--- src/rtl/lsu_pkg.sv ---
// lsu_pkg: dm access type codes, controller state encoding and access-size helper
package lsu_pkg;
  localparam logic [2:0] DM_WORD   = 3'b000;
  localparam logic [2:0] DM_HALF   = 3'b001;
  localparam logic [2:0] DM_HALF_U = 3'b010;
  localparam logic [2:0] DM_BYTE   = 3'b011;
  localparam logic [2:0] DM_BYTE_U = 3'b100;
  typedef enum logic [1:0] {IDLE, ISSUE, WAIT, RESP} state_t;
  function automatic logic [1:0] dm_last_off(input logic [2:0] t);
    return (t == DM_WORD) ? 2'd3 : (t == DM_HALF || t == DM_HALF_U) ? 2'd1 : 2'd0;
  endfunction
endpackage

--- src/rtl/lsu_req_chk.sv ---
// lsu_req_chk: combinational legality check of a load/store request
//   i_we   : 1=store, 0=load
//   i_addr : byte address
//   i_type : dm access type
//   o_err  : request is misaligned, out of range or uses an illegal type
module lsu_req_chk import lsu_pkg::*; #(
  parameter int ADDR_W = 6
) (
  input  logic              i_we,
  input  logic [ADDR_W-1:0] i_addr,
  input  logic [2:0]        i_type,
  output logic              o_err
);
  logic [ADDR_W:0] w_last;
  logic            w_bad_type;
  logic            w_misalign;
  // carry out of the last-byte address means the access runs past the top of dm
  assign w_last     = {1'b0, i_addr} + {{(ADDR_W-1){1'b0}}, dm_last_off(i_type)};
  assign w_bad_type = (i_type > DM_BYTE_U) || (i_we && (i_type == DM_HALF_U || i_type == DM_BYTE_U));
  assign w_misalign = (i_type == DM_WORD && i_addr[1:0] != 2'b00) ||
                      ((i_type == DM_HALF || i_type == DM_HALF_U) && i_addr[0]);
  assign o_err      = w_bad_type | w_misalign | w_last[ADDR_W];
endmodule

--- src/rtl/lsu_mem_ctrl.sv ---
// lsu_mem_ctrl: MEM-stage load/store controller in front of the data memory
//   clk/rstn            : clock, asynchronous active-low reset
//   req_*               : one request at a time (valid/ready), we/addr/type/wdata
//   resp_*              : held response with load data and error flag
//   dm_*                : data memory port (write enable, addr, write data, type, read data)
//   cnt_load/store/err  : saturating completed-access counters
module lsu_mem_ctrl import lsu_pkg::*; #(
  parameter int ADDR_W = 6,
  parameter int DM_LAT = 1,
  parameter int CNT_W  = 16
) (
  input  logic              clk,
  input  logic              rstn,
  input  logic              req_valid,
  output logic              req_ready,
  input  logic              req_we,
  input  logic [ADDR_W-1:0] req_addr,
  input  logic [2:0]        req_type,
  input  logic [31:0]       req_wdata,
  output logic              resp_valid,
  input  logic              resp_ready,
  output logic [31:0]       resp_rdata,
  output logic              resp_err,
  output logic              dm_wr,
  output logic [ADDR_W-1:0] dm_addr,
  output logic [31:0]       dm_din,
  output logic [2:0]        dm_type,
  input  logic [31:0]       dm_dout,
  output logic [CNT_W-1:0]  cnt_load,
  output logic [CNT_W-1:0]  cnt_store,
  output logic [CNT_W-1:0]  cnt_err
);
  localparam int WC_W = $clog2(DM_LAT + 1) + 1;
  state_t            r_state, w_next;
  logic              r_we, r_err;
  logic [ADDR_W-1:0] r_addr;
  logic [2:0]        r_type;
  logic [31:0]       r_wdata, r_rdata;
  logic [WC_W-1:0]   r_wcnt;
  logic [CNT_W-1:0]  r_cnt_load, r_cnt_store, r_cnt_err;
  logic              w_err, w_acc, w_done, w_wait_end;
  lsu_req_chk #(.ADDR_W(ADDR_W)) u_chk (
    .i_we   (req_we),
    .i_addr (req_addr),
    .i_type (req_type),
    .o_err  (w_err)
  );
  assign w_acc      = (r_state == IDLE) && req_valid;
  assign w_done     = (r_state == RESP) && resp_ready;
  assign w_wait_end = (r_state == WAIT) && (r_wcnt == WC_W'(DM_LAT));
  always_ff @(posedge clk or negedge rstn)
    if (!rstn) r_state <= IDLE;
    else       r_state <= w_next;
  always_comb begin
    w_next = (r_state == IDLE)  ? (req_valid ? (w_err ? RESP : ISSUE) : IDLE) :
             (r_state == ISSUE) ? WAIT :
             (r_state == WAIT)  ? (w_wait_end ? RESP : WAIT) :
                                  (resp_ready ? IDLE : RESP);
  end
  always_ff @(posedge clk or negedge rstn) begin
    if (!rstn) begin
      r_we        <= 1'b0;
      r_err       <= 1'b0;
      r_addr      <= '0;
      r_type      <= '0;
      r_wdata     <= '0;
      r_rdata     <= '0;
      r_wcnt      <= '0;
      r_cnt_load  <= '0;
      r_cnt_store <= '0;
      r_cnt_err   <= '0;
    end else begin
      if (w_acc) begin
        r_we    <= req_we;
        r_err   <= w_err;
        r_addr  <= req_addr;
        r_type  <= req_type;
        r_wdata <= req_wdata;
        r_rdata <= '0;
      end
      // wait counter starts at 1 on the issue edge so it equals DM_LAT when dm_dout is valid
      r_wcnt <= (r_state == ISSUE) ? WC_W'(1) : (r_state == WAIT) ? r_wcnt + WC_W'(1) : r_wcnt;
      if (w_wait_end && !r_we) r_rdata <= dm_dout;
      if (w_done && r_err && !(&r_cnt_err)) r_cnt_err <= r_cnt_err + CNT_W'(1);
      if (w_done && !r_err && r_we && !(&r_cnt_store)) r_cnt_store <= r_cnt_store + CNT_W'(1);
      if (w_done && !r_err && !r_we && !(&r_cnt_load)) r_cnt_load <= r_cnt_load + CNT_W'(1);
    end
  end
  assign req_ready  = (r_state == IDLE);
  assign resp_valid = (r_state == RESP);
  assign resp_rdata = resp_valid ? r_rdata : 32'h0;
  assign resp_err   = resp_valid & r_err;
  assign dm_wr      = (r_state == ISSUE) & r_we;
  assign dm_addr    = r_addr;
  assign dm_din     = r_wdata;
  assign dm_type    = r_type;
  assign cnt_load   = r_cnt_load;
  assign cnt_store  = r_cnt_store;
  assign cnt_err    = r_cnt_err;
endmodule

--- config.mk ---
export PLATFORM = asap7
export DESIGN_NAME = lsu_mem_ctrl
export DESIGN_NICKNAME = d
export VERILOG_FILES = /design/src/rtl/lsu_pkg.sv /design/src/rtl/lsu_req_chk.sv /design/src/rtl/lsu_mem_ctrl.sv
export SDC_FILE = /design/constraint.sdc
export NUM_CORES = 1
export LEC_CHECK = 0
export BUFFER_PORTS_ARGS = -buffer_cell BUFx2_ASAP7_75t_R
export CORE_MARGIN = 2.5
export CORE_UTILIZATION = 53
export CORNER = BC
export DETAILED_ROUTE_END_ITERATION = 12
export PLACE_DENSITY = 0.81
export SYNTH_ARGS = -nofsm -noshare
export SYNTH_HDL_FRONTEND = slang
export SYNTH_HIERARCHICAL = 1
export SYNTH_MINIMUM_KEEP_SIZE = 0
export SYNTH_SLANG_ARGS = --single-unit
--- constraint.sdc ---
# times in ps, capacitances in fF
create_clock -name clk -period 280 [get_ports clk]
set_input_delay 84 -clock clk [delete_from_list [all_inputs] [get_ports clk]]
set_output_delay 84 -clock clk [all_outputs]
set_load 1 [all_outputs]
--- asap7_excerpts/config.mk ---
# Some lines of asap7/config.mk
# The design's config.mk overrides what is set with ?=.
export DONT_USE_CELLS          = *x1p*_ASAP7* *xp*_ASAP7*
export DONT_USE_CELLS          += SDF* ICG*
export IO_PLACER_H             ?= M4
export IO_PLACER_V             ?= M5
export PLACE_DENSITY ?= 0.60
export MIN_ROUTING_LAYER       ?= M2
export MIN_CLK_ROUTING_LAYER   ?= M4
export MAX_ROUTING_LAYER       ?= M7
--- asap7_excerpts/tech.lef ---
# Some lines of asap7/lef/asap7_tech_1x_201209.lef
LAYER M1
  TYPE ROUTING ;
  DIRECTION VERTICAL ;
  PITCH 0.036 ;
  WIDTH 0.018 ;
END M1
LAYER M2
  TYPE ROUTING ;
  DIRECTION HORIZONTAL ;
  WIDTH 0.018 ;
  PITCH 0.045 0.036 ;
END M2
LAYER M3
  TYPE ROUTING ;
  DIRECTION VERTICAL ;
  PITCH 0.036 ;
  WIDTH 0.018 ;
END M3
LAYER M4
  TYPE ROUTING ;
  DIRECTION HORIZONTAL ;
  PITCH 0.048 ;
  WIDTH 0.024 ;
END M4
LAYER M5
  TYPE ROUTING ;
  DIRECTION VERTICAL ;
  PITCH 0.048 ;
  WIDTH 0.024 ;
END M5
LAYER M6
  TYPE ROUTING ;
  DIRECTION HORIZONTAL ;
  PITCH 0.064 ;
  WIDTH 0.032 ;
END M6
LAYER M7
  TYPE ROUTING ;
  DIRECTION VERTICAL ;
  PITCH 0.064 ;
  WIDTH 0.032 ;
  TYPE ROUTING ;
  DIRECTION VERTICAL ;
END M7
# Some lines of asap7/lef/asap7sc7p5t_28_R_1x_220121a.lef
SITE asap7sc7p5t
  CLASS CORE ;
  SIZE 0.054 BY 0.270 ;
END asap7sc7p5t
--- asap7_excerpts/setRC.tcl ---
# Some lines of asap7/setRC.tcl
# Resistance in kohm and capacitance in fF, per um of wire. Final timing uses extracted values instead.
set_layer_rc -layer M2 -resistance 4.62311E-02 -capacitance 1.84542E-01
set_layer_rc -layer M3 -resistance 3.63251E-02 -capacitance 1.53955E-01
set_layer_rc -layer M4 -resistance 2.03083E-02 -capacitance 1.89434E-01
set_layer_rc -layer M5 -resistance 1.93005E-02 -capacitance 1.71593E-01
set_layer_rc -layer M6 -resistance 1.18619E-02 -capacitance 1.76146E-01
set_layer_rc -layer M7 -resistance 1.25311E-02 -capacitance 1.47030E-01
set_wire_rc -signal -resistance 3.23151E-02 -capacitance 1.73323E-01
set_wire_rc -clock -resistance 5.13971E-02 -capacitance 1.44549E-01
--- asap7_excerpts/cells.lib ---
/* Excerpt of the cell library that the flow read, with its values unchanged. Cells: for some kinds
   of gate, the type with the most instances after synthesis of the first run. Some cells of the
   worst setup path after synthesis of the first run are included. Some of that path's arcs have
   their delay table, with only the index points near the path's slews and loads. The other tables
   are samples, cut to their first index points. Units and nominal conditions, the same in each
   file, are given once. Other cells, attributes and tables are omitted. */
/* asap7/lib/NLDM/asap7sc7p5t_INVBUF_RVT_FF_nldm_220122.lib.gz */
library (asap7sc7p5t_INVBUF_RVT_FF_nldm_211120) {
  delay_model : table_lookup;
  capacitive_load_unit (1,ff);
  leakage_power_unit : "1pW";
  time_unit : "1ps";
  voltage_unit : "1V";
  nom_temperature : 0;
  nom_voltage : 0.77;
  operating_conditions (PVT_0P77V_0C) {
    process : 1;
    temperature : 0;
    voltage : 0.77;
  }
  lu_table_template (delay_template_7x7_x1) {
    variable_1 : input_net_transition;
    variable_2 : total_output_net_capacitance;
  }
  cell (BUFx6f_ASAP7_75t_R) {
    area : 0.1458;
    pin (Y) {
      direction : output;
      function : "A";
      max_capacitance : 184.32;
      timing () {
        related_pin : "A";
        timing_sense : positive_unate;
        timing_type : combinational;
        cell_rise (delay_template_7x7_x1) {
          index_1 ("20, 40");
          index_2 ("5.76, 11.52, 23.04");
          values ( \
            "17.0001, 19.9247, 25.3504", \
            "20.5212, 23.5191, 28.9429" \
          );
        }
      }
    }
    pin (A) {
      direction : input;
      capacitance : 1.33316;
    }
  }
  cell (INVx1_ASAP7_75t_R) {
    area : 0.04374;
    leakage_power () {
      value : 32.6162;
    }
    pin (Y) {
      direction : output;
      function : "!A";
      max_capacitance : 46.08;
    }
    pin (A) {
      direction : input;
      capacitance : 0.683716;
    }
  }
}
/* asap7/lib/NLDM/asap7sc7p5t_SIMPLE_RVT_FF_nldm_211120.lib.gz */
library (asap7sc7p5t_SIMPLE_RVT_FF_nldm_250407) {
  lu_table_template (delay_template_7x7) {
    variable_1 : input_net_transition;
    variable_2 : total_output_net_capacitance;
  }
  power_lut_template (power_template_7x7) {
    variable_1 : input_transition_time;
    variable_2 : total_output_net_capacitance;
  }
  cell (NAND2x1_ASAP7_75t_R) {
    area : 0.08748;
    pin (Y) {
      direction : output;
      function : "(!A) + (!B)";
      max_capacitance : 46.08;
      timing () {
        related_pin : "A";
        timing_sense : negative_unate;
        timing_type : combinational;
        cell_rise (delay_template_7x7) {
          index_1 ("10, 20, 40");
          index_2 ("1.44, 2.88");
          values ( \
            "11.4082, 15.3268", \
            "14.6909, 18.764", \
            "19.5726, 24.8797" \
          );
        }
      }
    }
    pin (A) {
      direction : input;
      capacitance : 1.07898;
    }
    pin (B) {
      direction : input;
      capacitance : 1.08055;
    }
  }
  cell (NOR2x1_ASAP7_75t_R) {
    area : 0.08748;
    cell_leakage_power : 45.8729;
    leakage_power () {
      value : 45.8729;
    }
    pin (Y) {
      direction : output;
      function : "(!A * !B)";
      max_capacitance : 46.08;
      internal_power () {
        related_pin : "B";
        rise_power (power_template_7x7) {
          index_1 ("5, 10, 20");
          index_2 ("0.72, 1.44, 2.88");
          values ( \
            "0.582777, 0.596245, 0.607077", \
            "0.567803, 0.578972, 0.593691", \
            "0.565157, 0.570824, 0.580211" \
          );
        }
      }
    }
    pin (A) {
      direction : input;
      capacitance : 1.08944;
    }
    pin (B) {
      direction : input;
      capacitance : 1.10419;
    }
  }
  cell (OR4x1_ASAP7_75t_R) {
    area : 0.10206;
    pin (Y) {
      direction : output;
      function : "(A) + (B) + (C) + (D)";
      max_capacitance : 46.08;
      timing () {
        related_pin : "C";
        timing_sense : positive_unate;
        timing_type : combinational;
        cell_fall (delay_template_7x7) {
          index_1 ("5, 10, 20, 40");
          index_2 ("0.72, 1.44");
          values ( \
            "25.011, 27.8934", \
            "25.9044, 28.7735", \
            "27.6714, 30.5369", \
            "30.6466, 33.6204" \
          );
        }
      }
    }
    pin (A) {
      direction : input;
      capacitance : 0.65693;
    }
    pin (B) {
      direction : input;
      capacitance : 0.613645;
    }
    pin (C) {
      direction : input;
      capacitance : 0.612334;
    }
    pin (D) {
      direction : input;
      capacitance : 0.630443;
    }
  }
  cell (OR5x1_ASAP7_75t_R) {
    area : 0.11664;
    pin (Y) {
      direction : output;
      function : "(A) + (B) + (C) + (D) + (E)";
      max_capacitance : 46.08;
      timing () {
        related_pin : "E";
        timing_sense : positive_unate;
        timing_type : combinational;
        cell_fall (delay_template_7x7) {
          index_1 ("20, 40, 80");
          index_2 ("0.72, 1.44");
          values ( \
            "33.7983, 36.968", \
            "36.176, 39.3605", \
            "39.1863, 42.4702" \
          );
        }
      }
    }
    pin (A) {
      direction : input;
      capacitance : 0.56734;
    }
    pin (B) {
      direction : input;
      capacitance : 0.522478;
    }
    pin (C) {
      direction : input;
      capacitance : 0.520474;
    }
    pin (D) {
      direction : input;
      capacitance : 0.52088;
    }
    pin (E) {
      direction : input;
      capacitance : 0.561649;
    }
  }
  cell (XNOR2x2_ASAP7_75t_R) {
    area : 0.16038;
    pin (Y) {
      direction : output;
      function : "(A * B) + (!A * !B)";
      max_capacitance : 92.16;
      timing () {
        related_pin : "B";
        timing_sense : non_unate;
        timing_type : combinational;
        cell_rise (delay_template_7x7) {
          index_1 ("5, 10");
          index_2 ("1.44, 2.88");
          values ( \
            "20.2804, 22.5535", \
            "21.748, 24.0141" \
          );
        }
      }
    }
    pin (A) {
      direction : input;
      capacitance : 1.08224;
    }
    pin (B) {
      direction : input;
      capacitance : 1.01434;
    }
  }
}
/* asap7/lib/NLDM/asap7sc7p5t_SEQ_RVT_FF_nldm_220123.lib */
library (asap7sc7p5t_SEQ_RVT_FF_nldm_220123) {
  lu_table_template (delay_template_7x7) {
    variable_1 : input_net_transition;
    variable_2 : total_output_net_capacitance;
  }
  power_lut_template (passive_power_template_7x1) {
    variable_1 : input_transition_time;
  }
  cell (DFFASRHQNx1_ASAP7_75t_R) {
    area : 0.37908;
    leakage_power () {
      value : 190.671;
    }
    pin (QN) {
      direction : output;
      function : "IQN";
      max_capacitance : 46.08;
      timing () {
        related_pin : "CLK";
        timing_sense : non_unate;
        timing_type : rising_edge;
        cell_fall (delay_template_7x7) {
          index_1 ("5, 10");
          index_2 ("2.88, 5.76");
          values ( \
            "46.7566, 56.3899", \
            "48.2945, 57.9249" \
          );
        }
      }
    }
    pin (CLK) {
      direction : input;
      capacitance : 0.503152;
      internal_power () {
        when : "(!D * !RESETN * !SETN * !QN)";
        rise_power (passive_power_template_7x1) {
          index_1 ("5, 10");
          values ( \
            "0.3345, 0.32966" \
          );
        }
      }
    }
    pin (D) {
      direction : input;
      capacitance : 0.623429;
    }
    pin (RESETN) {
      direction : input;
      capacitance : 0.802909;
    }
    pin (SETN) {
      direction : input;
      capacitance : 1.16446;
    }
    ff (IQN,IQNN) {
      clear : "!SETN";
      clocked_on : "CLK";
      next_state : "!D";
      preset : "!RESETN";
    }
  }
}
Yosys cells after proc, flatten, opt, wreduce, memory -nomap -nowiden
Index checks and enable logic that the tools add are counted.
- equal/unequal tests: 7
- muxes and demuxes: 14
- $add $sub $neg: 5
- bitwise logic cells: 4
- reduce and logical (&&, ||, !) cells: 31
- order comparisons: 1
- operators with widths (operator ; count):
    $mux W32 ; 3
    $add A16 B1 Y16 const B ; 3
    $reduce_and A16 Y1 ; 3
    $mux W2 ; 9
    $logic_and A1 B1 Y1 ; 14
    $add A6 B2 Y7 ; 1
    $reduce_bool A2 Y1 ; 3
    $logic_not A1 Y1 ; 5
    $eq A2 B1 Y1 const B ; 2
    $eq A2 B2 Y1 const B ; 2
    $logic_or A1 B1 Y1 ; 4
    $eq A3 B1 Y1 const B ; 1
    $eq A3 B2 Y1 const B ; 1
    $eq A3 B3 Y1 const B ; 1
    $gt A3 B3 Y1 const B ; 1
    $logic_not A3 Y1 ; 1
    $add A2 B1 Y2 const B ; 1
    $and A1 B1 Y1 ; 2
    $logic_not A2 Y1 ; 1
    $mux W1 ; 2
    $or A1 B1 Y1 ; 2
- bits in registers: 127
- output and inout port bits: 125
- input bits: 78

Logic depth before layout (Yosys ltp)
Gate-level depths: netlist of the first run.
- depth after elaboration: 9
- depth in mapped cells: 8

By module
The synthesis of the first run kept the hierarchy.
- modules (own cells, without submodules) (module ; area an instance (µm²) ; instances ; cells an instance ; sequential area each (µm²)):
    lsu_mem_ctrl ; 89.857 ; 1 ; 594 ; 48.143
    lsu_req_chk ; 0.875 ; 1 ; 9 ; 0.000

Worst setup path before layout of the first run
Ideal clock, no wire load.
- path type: reg-to-reg
- from: reg r_cnt_load[0], in the netlist cnt_load[0]
- to: reg r_cnt_load[7], in the netlist cnt_load[7]
- arrival time: 200.2 ps
- clock period less this slack: 214.8 ps
- path buffers: 2
- path slack: 65.2 ps
- required time: 265.3 ps
- stages on the path, launching flop included: 8
- path through: DFFASRHQNx1 OR5x1 BUFx2 OR4x1 NAND2x1 BUFx6f OR4x1 XNOR2x2
- cells in the longest elaborated chain, start to end: 3
- elaborated cells on any way between the ends: 4
- ends and longest elaborated chain (item ; line ; text):
    start: declaration ; lsu_mem_ctrl.sv:40 ; logic [CNT_W-1:0] r_cnt_load, r_cnt_store, r_cnt_err;
    start signal: assignment ; lsu_mem_ctrl.sv:86 ; if (w_done && !r_err && !r_we && !(&r_cnt_load)) r_cnt_load <= r_cnt_load + CNT_W'(1);
    parallel branches: the longest is 3 deep, another holds $add A16 B1 Y16 ; - ;
Parallel ways; which one is timed is not known.
A chain may end at the register's enable or synchronous reset.

Worst setup path after layout of the first run
- from: reg r_state[1]
- to: out resp_rdata[21]
- cells in the longest elaborated chain, start to end: 2
- ends and longest elaborated chain (item ; line ; text):
    start: declaration ; lsu_mem_ctrl.sv:34 ; state_t r_state, w_next;
    start signal: assignment ; lsu_mem_ctrl.sv:53 ; else r_state <= w_next;
    $eq A2 B2 Y1 ; lsu_mem_ctrl.sv:90 ; assign resp_valid = (r_state == RESP);
    $mux W32 ; lsu_mem_ctrl.sv:91 ; assign resp_rdata = resp_valid ? r_rdata : 32'h0;
    end: declaration ; lsu_mem_ctrl.sv:22 ; output logic [31:0] resp_rdata,
Every way passes these cells.

The excerpt's cells in the synthesized netlist of the first run
- instances and area (cell type ; count ; area (µm²)):
    DFFASRHQNx1 ; 127 ; 48.143
    INVx1 ; 99 ; 4.330
    NOR2x1 ; 50 ; 4.374
    XNOR2x2 ; 24 ; 3.849
    OR4x1 ; 20 ; 2.041
    BUFx6f ; 4 ; 0.583
    OR5x1 ; 4 ; 0.467
    NAND2x1 ; 4 ; 0.350
    types not in the excerpt (23) ; 271 ; 26.594
    total ; 603 ; 90.731

Worst setup path after synthesis of the first run, arc by arc
Ideal clock, no wire load.
- path type: reg-to-reg
- clock arrival at the launching flip-flop: 0.0 ps
- arcs (cell type ; timing arc ; edges ; input transition (ps) ; fanout ; load (fF) ; cell delay (ps) ; arrival at the output (ps)):
    DFFASRHQNx1 ; CLK -> QN ; rise -> fall ; 0.0 ; 5 ; 3.73 ; 48.1 ; 48.1
    OR5x1 ; E -> Y ; fall -> fall ; 30.9 ; 1 ; 0.58 ; 34.5 ; 82.5
    BUFx2 ; A -> Y ; fall -> fall ; 10.7 ; 8 ; 5.42 ; 20.8 ; 103.3
    OR4x1 ; C -> Y ; fall -> fall ; 16.5 ; 1 ; 1.05 ; 28.3 ; 131.7
    NAND2x1 ; A -> Y ; fall -> rise ; 11.6 ; 3 ; 2.57 ; 15.0 ; 146.7
    BUFx6f ; A -> Y ; rise -> rise ; 21.0 ; 10 ; 9.18 ; 18.9 ; 165.6
    OR4x1 ; D -> Y ; rise -> rise ; 12.9 ; 1 ; 1.01 ; 14.4 ; 180.0
    XNOR2x2 ; B -> Y ; rise -> rise ; 9.0 ; 1 ; 0.62 ; 20.2 ; 200.2
- arrival time: 200.2 ps
- required time: 265.3 ps
- path slack: 65.2 ps

==> results.json, run 1 <==
{
  "outcome": "finished clean",
  "ff2ff_path_depth": 7,
  "drt-m2-wl_microns": 676,
  "htree_levels": 4,
  "fillers": 891,
  "ys_seq_area_frac": 0.531,
  "internal_power_uw": 2190,
  "hold_viol_final": 0,
  "skew_ps": 5.18,
  "synthCells": 603,
  "start_util": 0.549,
  "ys_seq_elements": 127,
  "setup_tns_ps": 0,
  "via_per_inst": 6.26,
  "ff_latch_area_sq_um": 48.1,
  "insertion_delay_ps": 63,
  "route.m4.wl_microns": 351,
  "fin_hold_ws_ps": 23.4,
  "min_period_ps": 269,
  "r2r_slack_ps": 43,
  "grt_pass1_wl_microns": 3270,
  "arrival_ps": 185,
  "post-dp-hpwl_microns": 1740,
  "crit_type": "reg2out",
  "clk_pin_slew_ps": 12,
  "synth_top_area_frac": 0.531,
  "die_w_microns": 18.1,
  "p_leak_uw": 0.0594,
  "synth-async-reset-ratio": 1.00,
  "final_layout_size_suffix_gt1_frac": 0.399,
  "rsz0062_at_grt": "false",
  "drc": 0,
  "crit_required_ps": 196,
  "synth_ff_type": "DFFASRHQNx1",
  "slowest_stage": "DFFASRHQNx1",
  "wl_m3_microns": 936,
  "synth-compound-area-share": 0.157,
  "startpoint": "r_state[1]",
  "synth.area.top_cells": "DFFASRHQNx1 (53%), OAI21x1 (5.5%), NOR2x1 (4.8%)",
  "netlist_area_sq_um": 90.7,
  "crit_chain": "OR2x6, NOR2x1, BUFx2",
  "worstReg2RegStart": "r_state[0]",
  "grt_pass1_vias": 6130,
  "n_antenna_cell": 0,
  "worstSetupStartpointType": "flip-flop",
  "synth_adder_area_share": 0,
  "fmax_mhz": 3720,
  "vdd_ir_drop_max_uv": 7280,
  "avgRoutedWirePerCell_microns": 2.08,
  "rr_endpoint": "r_rdata[20]",
  "synth_cell_types": 31,
  "core_area_sq_um": 165,
  "grt.overflow.total": 0,
  "place.gp.congestion": 0.580,
  "io_pins": 203,
  "switching_share": 0.344,
  "multi_input_area_sq_um": 36.0,
  "path_max_fanout": 19,
  "p_clk_frac": 0.229,
  "maxCapViolations": 0,
  "synth_comb_area_leader": "simple AND/OR/NAND/NOR gates",
  "powerDensity_nw_per_um2": 28200,
  "min_period_over_period": 0.961,
  "clock_sinks": 127,
  "slew_violations": 0,
  "routed_wl_microns": 2180,
  "port_buffers": 202,
  "grt_max_degree": 52,
  "die_h_microns": 18.1,
  "num_rows": 47,
  "die_area_sq_um": 327,
  "synthToLayoutAreaGrowth_pct": 30.6,
  "syn_avg_cell_area_sq_um": 0.150,
  "cts_tree": "built",
  "setup_viol": 0,
  "synth-xor-area-share": 0.0577,
  "synthSimpleGateAreaFrac": 0.179,
  "pwr-share-comb": 0.410,
  "vias": 6543,
  "cts_buffer_depth": 2,
  "min_path_type": "in2async",
  "endpoint_kind": "primary output",
  "cts_buffers": 17,
  "seq_power_share": 0.361,
  "ant_nets": 0,
  "p_sw_uw": 1150,
  "ys_warn_count": 33,
  "drtPass1Iterations": 4,
  "track_usage": 0.0796,
  "critPathMaxStageDelay_ps": 52,
  "drtIter0Drc": 143,
  "final_nets": 1016,
  "root_buffer": "BUFx4",
  "synth_area_leader_cell": "DFFASRHQNx1",
  "tightest_slew_ps": 112,
  "slew_headroom": 0.651
}
[synth_stat cells, types with 2 or more instances]
library cell / n
OR4x1: 20
AND4x1: 2
NOR3x1: 3
OA211x2: 2
NAND2x1: 4
BUFx2: 22
OR2x2: 10
OR3x1: 30
DFFASRHQNx1: 127
AOI21x1: 5
OAI21x1: 43
OA21x2: 36
INVx1: 99
BUFx6f: 4
AO21x1: 49
XNOR2x1: 7
NOR2x1: 50
XNOR2x2: 24
AND3x1: 3
OR5x1: 4
AND2x2: 49
[critical path, delay by kind of cell, from the launching register on]
kind	cells	cell delay, ps
buffers and inverters	1	16
flip-flops	1	52
AND/OR/NAND/NOR	2	43
[worst max path at each step]
stage / endpoint / slack [ps] / depth (start not counted)
2_1_floorplan: cnt_load[7] / 65 / 7
3_3_place_gp: cnt_store[13] / 43 / 6
3_5_place_dp: cnt_store[13] / 40 / 6
4_1_cts: resp_rdata[13] / 9 / 3
5_1_grt: dm_wr / 5 / 4
6_report: resp_rdata[21] / 11 / 3
[kinds of logic after synthesis]
group                     after synthesis
other                                   1
and+or+nand+nor                       177
xor gates and xnor gates               32
DFF                                   127
buffers and inverters                 128
AOI/OAI and AO/OA                     138
[layout make-up]
| type | instances | area share |
|---|---|---|
| Sequential cell | 127 | 0.406 |
| Multi-Input combinational cell | 348 | 0.304 |
| Timing Repair Buffer | 217 | 0.138 |
| Tie cell | 127 | 0.0469 |
| Clock buffer | 22 | 0.0373 |
| Inverter | 100 | 0.0370 |
| Tap cell | 94 | 0.0231 |
| Clock inverter | 10 | 0.00750 |
[repair_timing]
| action | in CTS | in global routing |
|---|---|---|
| gates resized for setup | 0 | 2 |
| setup endpoints to repair | 0 | 24 |
| hold buffers | 0 | 0 |
| setup buffers | 0 | 0 |
[through the flow]
| stage | std cells | setup WS [ps] | utilization | power (uW) | cell area (sq um) |
|---|---|---|---|---|---|
| 2_1_floorplan | 729 | 65.2 | - | 2200 | 96.2 |
| 3_3_place_gp | 1012 | 43.3 | 0.684 | 2570 | 113 |
| 3_5_place_dp | 1012 | 40.0 | 0.684 | 2590 | 113 |
| 4_1_cts | 1044 | 9.35 | 0.717 | 3350 | 118 |
| 5_1_grt | 1045 | 4.59 | 0.718 | 3460 | 119 |
| 6_report | 1045 | 10.9 | 0.718 | 3340 | 119 |
[sequential cells by signal (all words and copies together), names as in the netlist]
name       count
cnt_store     16
dm_addr        6
r_state        2
r_rdata       32
r_err          1
r_wcnt         2
cnt_load      16
dm_type        3
cnt_err       16
r_we           1
dm_din        32
[power groups by stage]
stage          logic, uW  clock network, uW  registers (uW)
2_1_floorplan       1000                  0            1190
3_3_place_gp        1360                  0            1210
3_5_place_dp        1380                  0            1210
4_1_cts             1380                768            1200
5_1_grt             1450                790            1220
6_report            1370                763            1210
[routing by layer]
metal  GRT usage  share of wire  vias up
M3         0.140           0.43      450
M1             -              -     2462
M7             0              0        -
M6             0              0        0
M5        0.0489          0.097        2
M2         0.149           0.31     3496
M4        0.0610           0.16      133
[placed cells by master (no fill, tap or decap), types with 4 or more instances in the layout]
| cell type | n |
|---|---|
| OA21x2 | 36 |
| NOR2x1 | 50 |
| INVx1 | 99 |
| AOI21x1 | 5 |
| OR2x2 | 10 |
| NAND2x1 | 4 |
| XNOR2x1 | 7 |
| AO21x1 | 49 |
| XNOR2x2 | 24 |
| BUFx2 | 201 |
| OAI21x1 | 43 |
| OR3x1 | 29 |
| INVx4 | 5 |
| BUFx3 | 10 |
| TIEHIx1 | 127 |
| DFFASRHQNx1 | 127 |
| OR4x1 | 20 |
| OR5x1 | 4 |
| BUFx10 | 16 |
| AND2x2 | 49 |
| BUFx6f | 6 |
Note: power is estimated with default switching activity, not from simulation.
==> run 2, diff against run 1 <==
RECOVER_POWER = 25   (was default)
==> results.json, run 2 (synthesis results as in run 1) <==
{
  "cts_resized": 0,
  "htree_levels": 4,
  "maxCapViolations": 0,
  "endpoint_kind": "primary output",
  "crit_buf_inv": 1,
  "min_period_over_period": 0.961,
  "slew_headroom": 0.456,
  "critPathMaxStageDelay_ps": 52,
  "grt.overflow.total": 0,
  "place.gp.congestion": 0.580,
  "post-dp-hpwl_microns": 1740,
  "drc": 0,
  "p_leak_uw": 0.0593,
  "worstSetupStartpointType": "flip-flop",
  "critPathTopFamily": "flip-flops",
  "layout_commonest_cell": "BUFx2",
  "powerDensity_nw_per_um2": 28200,
  "track_usage": 0.0796,
  "drtIter0Drc": 137,
  "vias": 6520,
  "n_antenna_cell": 0,
  "crit_type": "reg2out",
  "routed_wl_microns": 2170,
  "tightest_slew_ps": 174,
  "start_util": 0.549,
  "via_per_inst": 6.24,
  "grt_pass1_vias": 6130,
  "min_period_ps": 269,
  "cts_buffer_depth": 2,
  "setup_tns_ps": 0,
  "hold_viol_final": 0,
  "route.m4.wl_microns": 355,
  "cts_buffers": 17,
  "final_layout_size_suffix_gt1_frac": 0.399,
  "outcome": "finished clean",
  "root_buffer": "BUFx4",
  "die_area_sq_um": 327,
  "fin_hold_ws_ps": 32.0,
  "min_path_type": "in2async",
  "port_buffers": 202,
  "rsz0062_at_grt": "false",
  "cts_hold_buf": 0,
  "dp.cells": 1012,
  "instances_no_fill": 1045,
  "setup_viol": 0,
  "grt_pass1_wl_microns": 3270,
  "slowest_stage": "DFFASRHQNx1",
  "r2r_slack_ps": 43,
  "finalPower_uw": 3340,
  "die_h_microns": 18.1,
  "clk_pin_slew_ps": 12,
  "crit_chain": "OR2x6, NOR2x1, BUFx2",
  "io_pins": 203,
  "final_nets": 1016,
  "core_area_sq_um": 165,
  "cts_setup_buffers": 0,
  "ant_nets": 0,
  "clock_sinks": 127,
  "fmax_mhz": 3720,
  "vdd_ir_drop_max_uv": 7280,
  "num_rows": 47,
  "avgRoutedWirePerCell_microns": 2.08,
  "die_w_microns": 18.1,
  "skew_ps": 5.19,
  "crit_required_ps": 196,
  "arrival_ps": 185,
  "wl_m3_microns": 934,
  "insertion_delay_ps": 63,
  "cts_tree": "built",
  "grt_max_degree": 52,
  "drt-m2-wl_microns": 673,
  "path_max_fanout": 19,
  "drtPass1Iterations": 4,
  "synthToLayoutAreaGrowth_pct": 30.5,
  "slew_violations": 0,
  "layout_common_cells": "BUFx2 (205), DFFASRHQNx1 (127), TIEHIx1 (127)",
  "fin_util": 0.717
}
run 2: cell types whose count changed in the layout (fill, tap and decap cells not counted):
cell and delta:
BUFx3 -3, BUFx2 +4, BUFx6f -1
run 2: area by class of cell:
cell class	count	area, sq um
multi-input cells	348	36.0
repair buffers	217	16.3
well taps	94	2.74
inverters	100	4.39
fillers	891	46.8
tie cells	127	5.55
clock buffers	22	4.42
clock inverters	10	0.889
flip-flops and latches	127	48.1
run 2: through the flow:
step	setup WS, ps	cell area [sq um]
after floorplan	65.2	96.2
final	10.8	118
after global routing	4.59	118
after CTS	9.35	118
after global placement	43.3	113
after detailed placement	40.0	113
run 2: power breakdown:
| part | total, uW | internal (uW) | leakage [uW] | switching (uW) |
|---|---|---|---|---|
| clock | 763 | 463 | 0.00487 | 300 |
| sequential | 1210 | 1010 | 0.0147 | 198 |
| combinational | 1370 | 719 | 0.0398 | 648 |
run 2: worst paths after layout:
path	start	endpoint	cells after the start
min in group clk	dm_dout[24]	r_rdata[24]	2
min reg2reg	cnt_err[15]	cnt_err[15]	1
max in group asynchronous	rstn	r_rdata[16]	2
min	rstn	cnt_load[1]	1
max	r_state[1]	resp_rdata[21]	3
max reg2reg	r_state[0]	r_rdata[17]	7
run 2: routing by layer:
metal,GRT usage,up-vias
M5,0.0489,2
M7,0,-
M2,0.149,3471
M3,0.140,452
M1,-,2462
M6,0,0
M4,0.0610,133
run 2: worst register-to-register path, delay by kind of cell, from the launching register on:
kind                   cells  stage delay, ps
AO/OA/AOI/OAI              2              32
buffers and inverters      3              72
flip-flops                 1              50
AND/OR/NAND/NOR            2              70
==> run 3, diff against run 2 <==
CORE_UTILIZATION = 57   (was 53)
PLACE_DENSITY = 0.87   (was 0.81)
clock period = 310 ps   (was 280 ps; I/O delays follow)
==> results.json, run 3 (synthesis results as in run 1) <==
{
  "multi_input_area_sq_um": 35.8,
  "worstSetupStartpointType": "flip-flop",
  "path_max_fanout": 38,
  "vdd_ir_drop_max_uv": 7320,
  "setup_tns_ps": 0,
  "drtIter0Drc": 165,
  "ff_latch_area_sq_um": 48.1,
  "via_per_inst": 6.35,
  "synthToLayoutAreaGrowth_pct": 30.1,
  "fillers": 781,
  "drtPass1Iterations": 4,
  "place.gp.congestion": 0.560,
  "insertion_delay_ps": 61,
  "grt.overflow.total": 0,
  "tightest_slew_ps": 170,
  "io_pins": 203,
  "min_period_over_period": 0.964,
  "die_w_microns": 17.6,
  "num_rows": 45,
  "core_area_sq_um": 152,
  "vias": 6576,
  "clk_pin_slew_ps": 11,
  "grt_pass1_vias": 6038,
  "root_buffer": "BUFx4",
  "min_path_type": "in2async",
  "setup_viol": 0,
  "r2r_slack_ps": 61,
  "fmax_mhz": 3350,
  "grt_max_degree": 65,
  "drc": 0,
  "powerDensity_nw_per_um2": 25900,
  "clock_sinks": 127,
  "slew_headroom": 0.468,
  "min_period_ps": 299,
  "skew_ps": 3.65,
  "crit_required_ps": 217,
  "cts_resized": 0,
  "rr_endpoint": "r_rdata[13]",
  "port_buffers": 202,
  "rsz0062_at_grt": "false",
  "track_usage": 0.0827,
  "fin_util": 0.775,
  "start_util": 0.596,
  "cts_buffer_depth": 2,
  "htree_levels": 4,
  "n_antenna_cell": 0,
  "worstReg2RegStart": "r_state[0]",
  "outcome": "finished clean",
  "die_h_microns": 17.6,
  "avgRoutedWirePerCell_microns": 2.07,
  "final_nets": 1013,
  "ff2ff_path_depth": 7,
  "arrival_ps": 206,
  "p_leak_uw": 0.0586,
  "endpoint_kind": "primary output",
  "layout_commonest_cell": "BUFx2",
  "ant_nets": 0,
  "post-dp-hpwl_microns": 1700,
  "die_area_sq_um": 310,
  "grt_pass1_wl_microns": 3200,
  "crit_type": "reg2out",
  "slew_violations": 0,
  "routed_wl_microns": 2150,
  "cts_tree": "built",
  "hold_viol_final": 0,
  "layout_common_cells": "BUFx2 (207), DFFASRHQNx1 (127), TIEHIx1 (127)",
  "final_layout_size_suffix_gt1_frac": 0.395,
  "cts_buffers": 17,
  "maxCapViolations": 0
}
## run 3: cell types whose count changed in the layout (fill, tap and decap cells not counted), moves of 2 or more
cell	previous run	this run
INVx4	5	0
BUFx2	205	207
INVx5	3	0
BUFx6f	5	3
BUFx12	3	6
## run 3: cell type report
type / instances / share of cell area
Multi-Input combinational cell: 347 / 0.303
Clock buffer: 28 / 0.0452
Tie cell: 127 / 0.0471
Clock inverter: 2 / 0.00124
Sequential cell: 127 / 0.408
Tap cell: 90 / 0.0222
Inverter: 100 / 0.0372
Timing Repair Buffer: 215 / 0.136
## run 3: what timing repair did
item / CTS / global route
hold buffers: 0 / 0
setup buffers: 0 / 6
setup endpoints to repair: 0 / 18
## run 3: how the worst max path moves through the flow
| stage | start | to | slack (ps) |
|---|---|---|---|
| 2_1_floorplan | r_state[0] | resp_rdata[10] | 88 |
| 4_1_cts | r_state[0] | resp_rdata[30] | 9 |
| 5_1_grt | r_state[0] | resp_rdata[26] | 1 |
| 3_3_place_gp | resp_ready | cnt_store[13] | 65 |
| 6_report | r_state[1] | resp_rdata[29] | 11 |
| 3_5_place_dp | resp_ready | cnt_store[6] | 62 |
## run 3: where the power goes
part	internal (uW)	total, uW	switching, uW	leakage [uW]
Clock	477	714	237	0.00511
Combinational	663	1250	582	0.0389
Sequential	911	1090	182	0.0147
## run 3: critical path, stage by stage (launching register included)
cell and delay [ps]:
DFFASRHQNx1 55, OR2x6 38, NOR2x1 15, BUFx2 18
## run 3: routing by layer
metal | share of wire | routed length [microns] | vias up | GRT usage
M4 | 0.19 | 411 | 124 | 0.0770
M7 | 0 | 0 | - | 0
M6 | 0 | 0 | 0 | 0
M3 | 0.43 | 927 | 496 | 0.146
M1 | - | - | 2452 | -
M5 | 0.082 | 175 | 0 | 0.0443
M2 | 0.30 | 634 | 3504 | 0.147
## run 3: through the flow
step	cell area (sq um)	power [uW]	setup WS, ps	hold slack (ps)	instances
final	118	3050	11.3	42.2	1036
after global routing	118	3150	1.48	42.8	1036
after CTS	118	3040	9.33	37.7	1030
after detailed placement	112	2330	61.9	43.7	1000
after global placement	112	2310	64.6	41.9	1000
after floorplan	96.2	1980	87.6	39.2	729
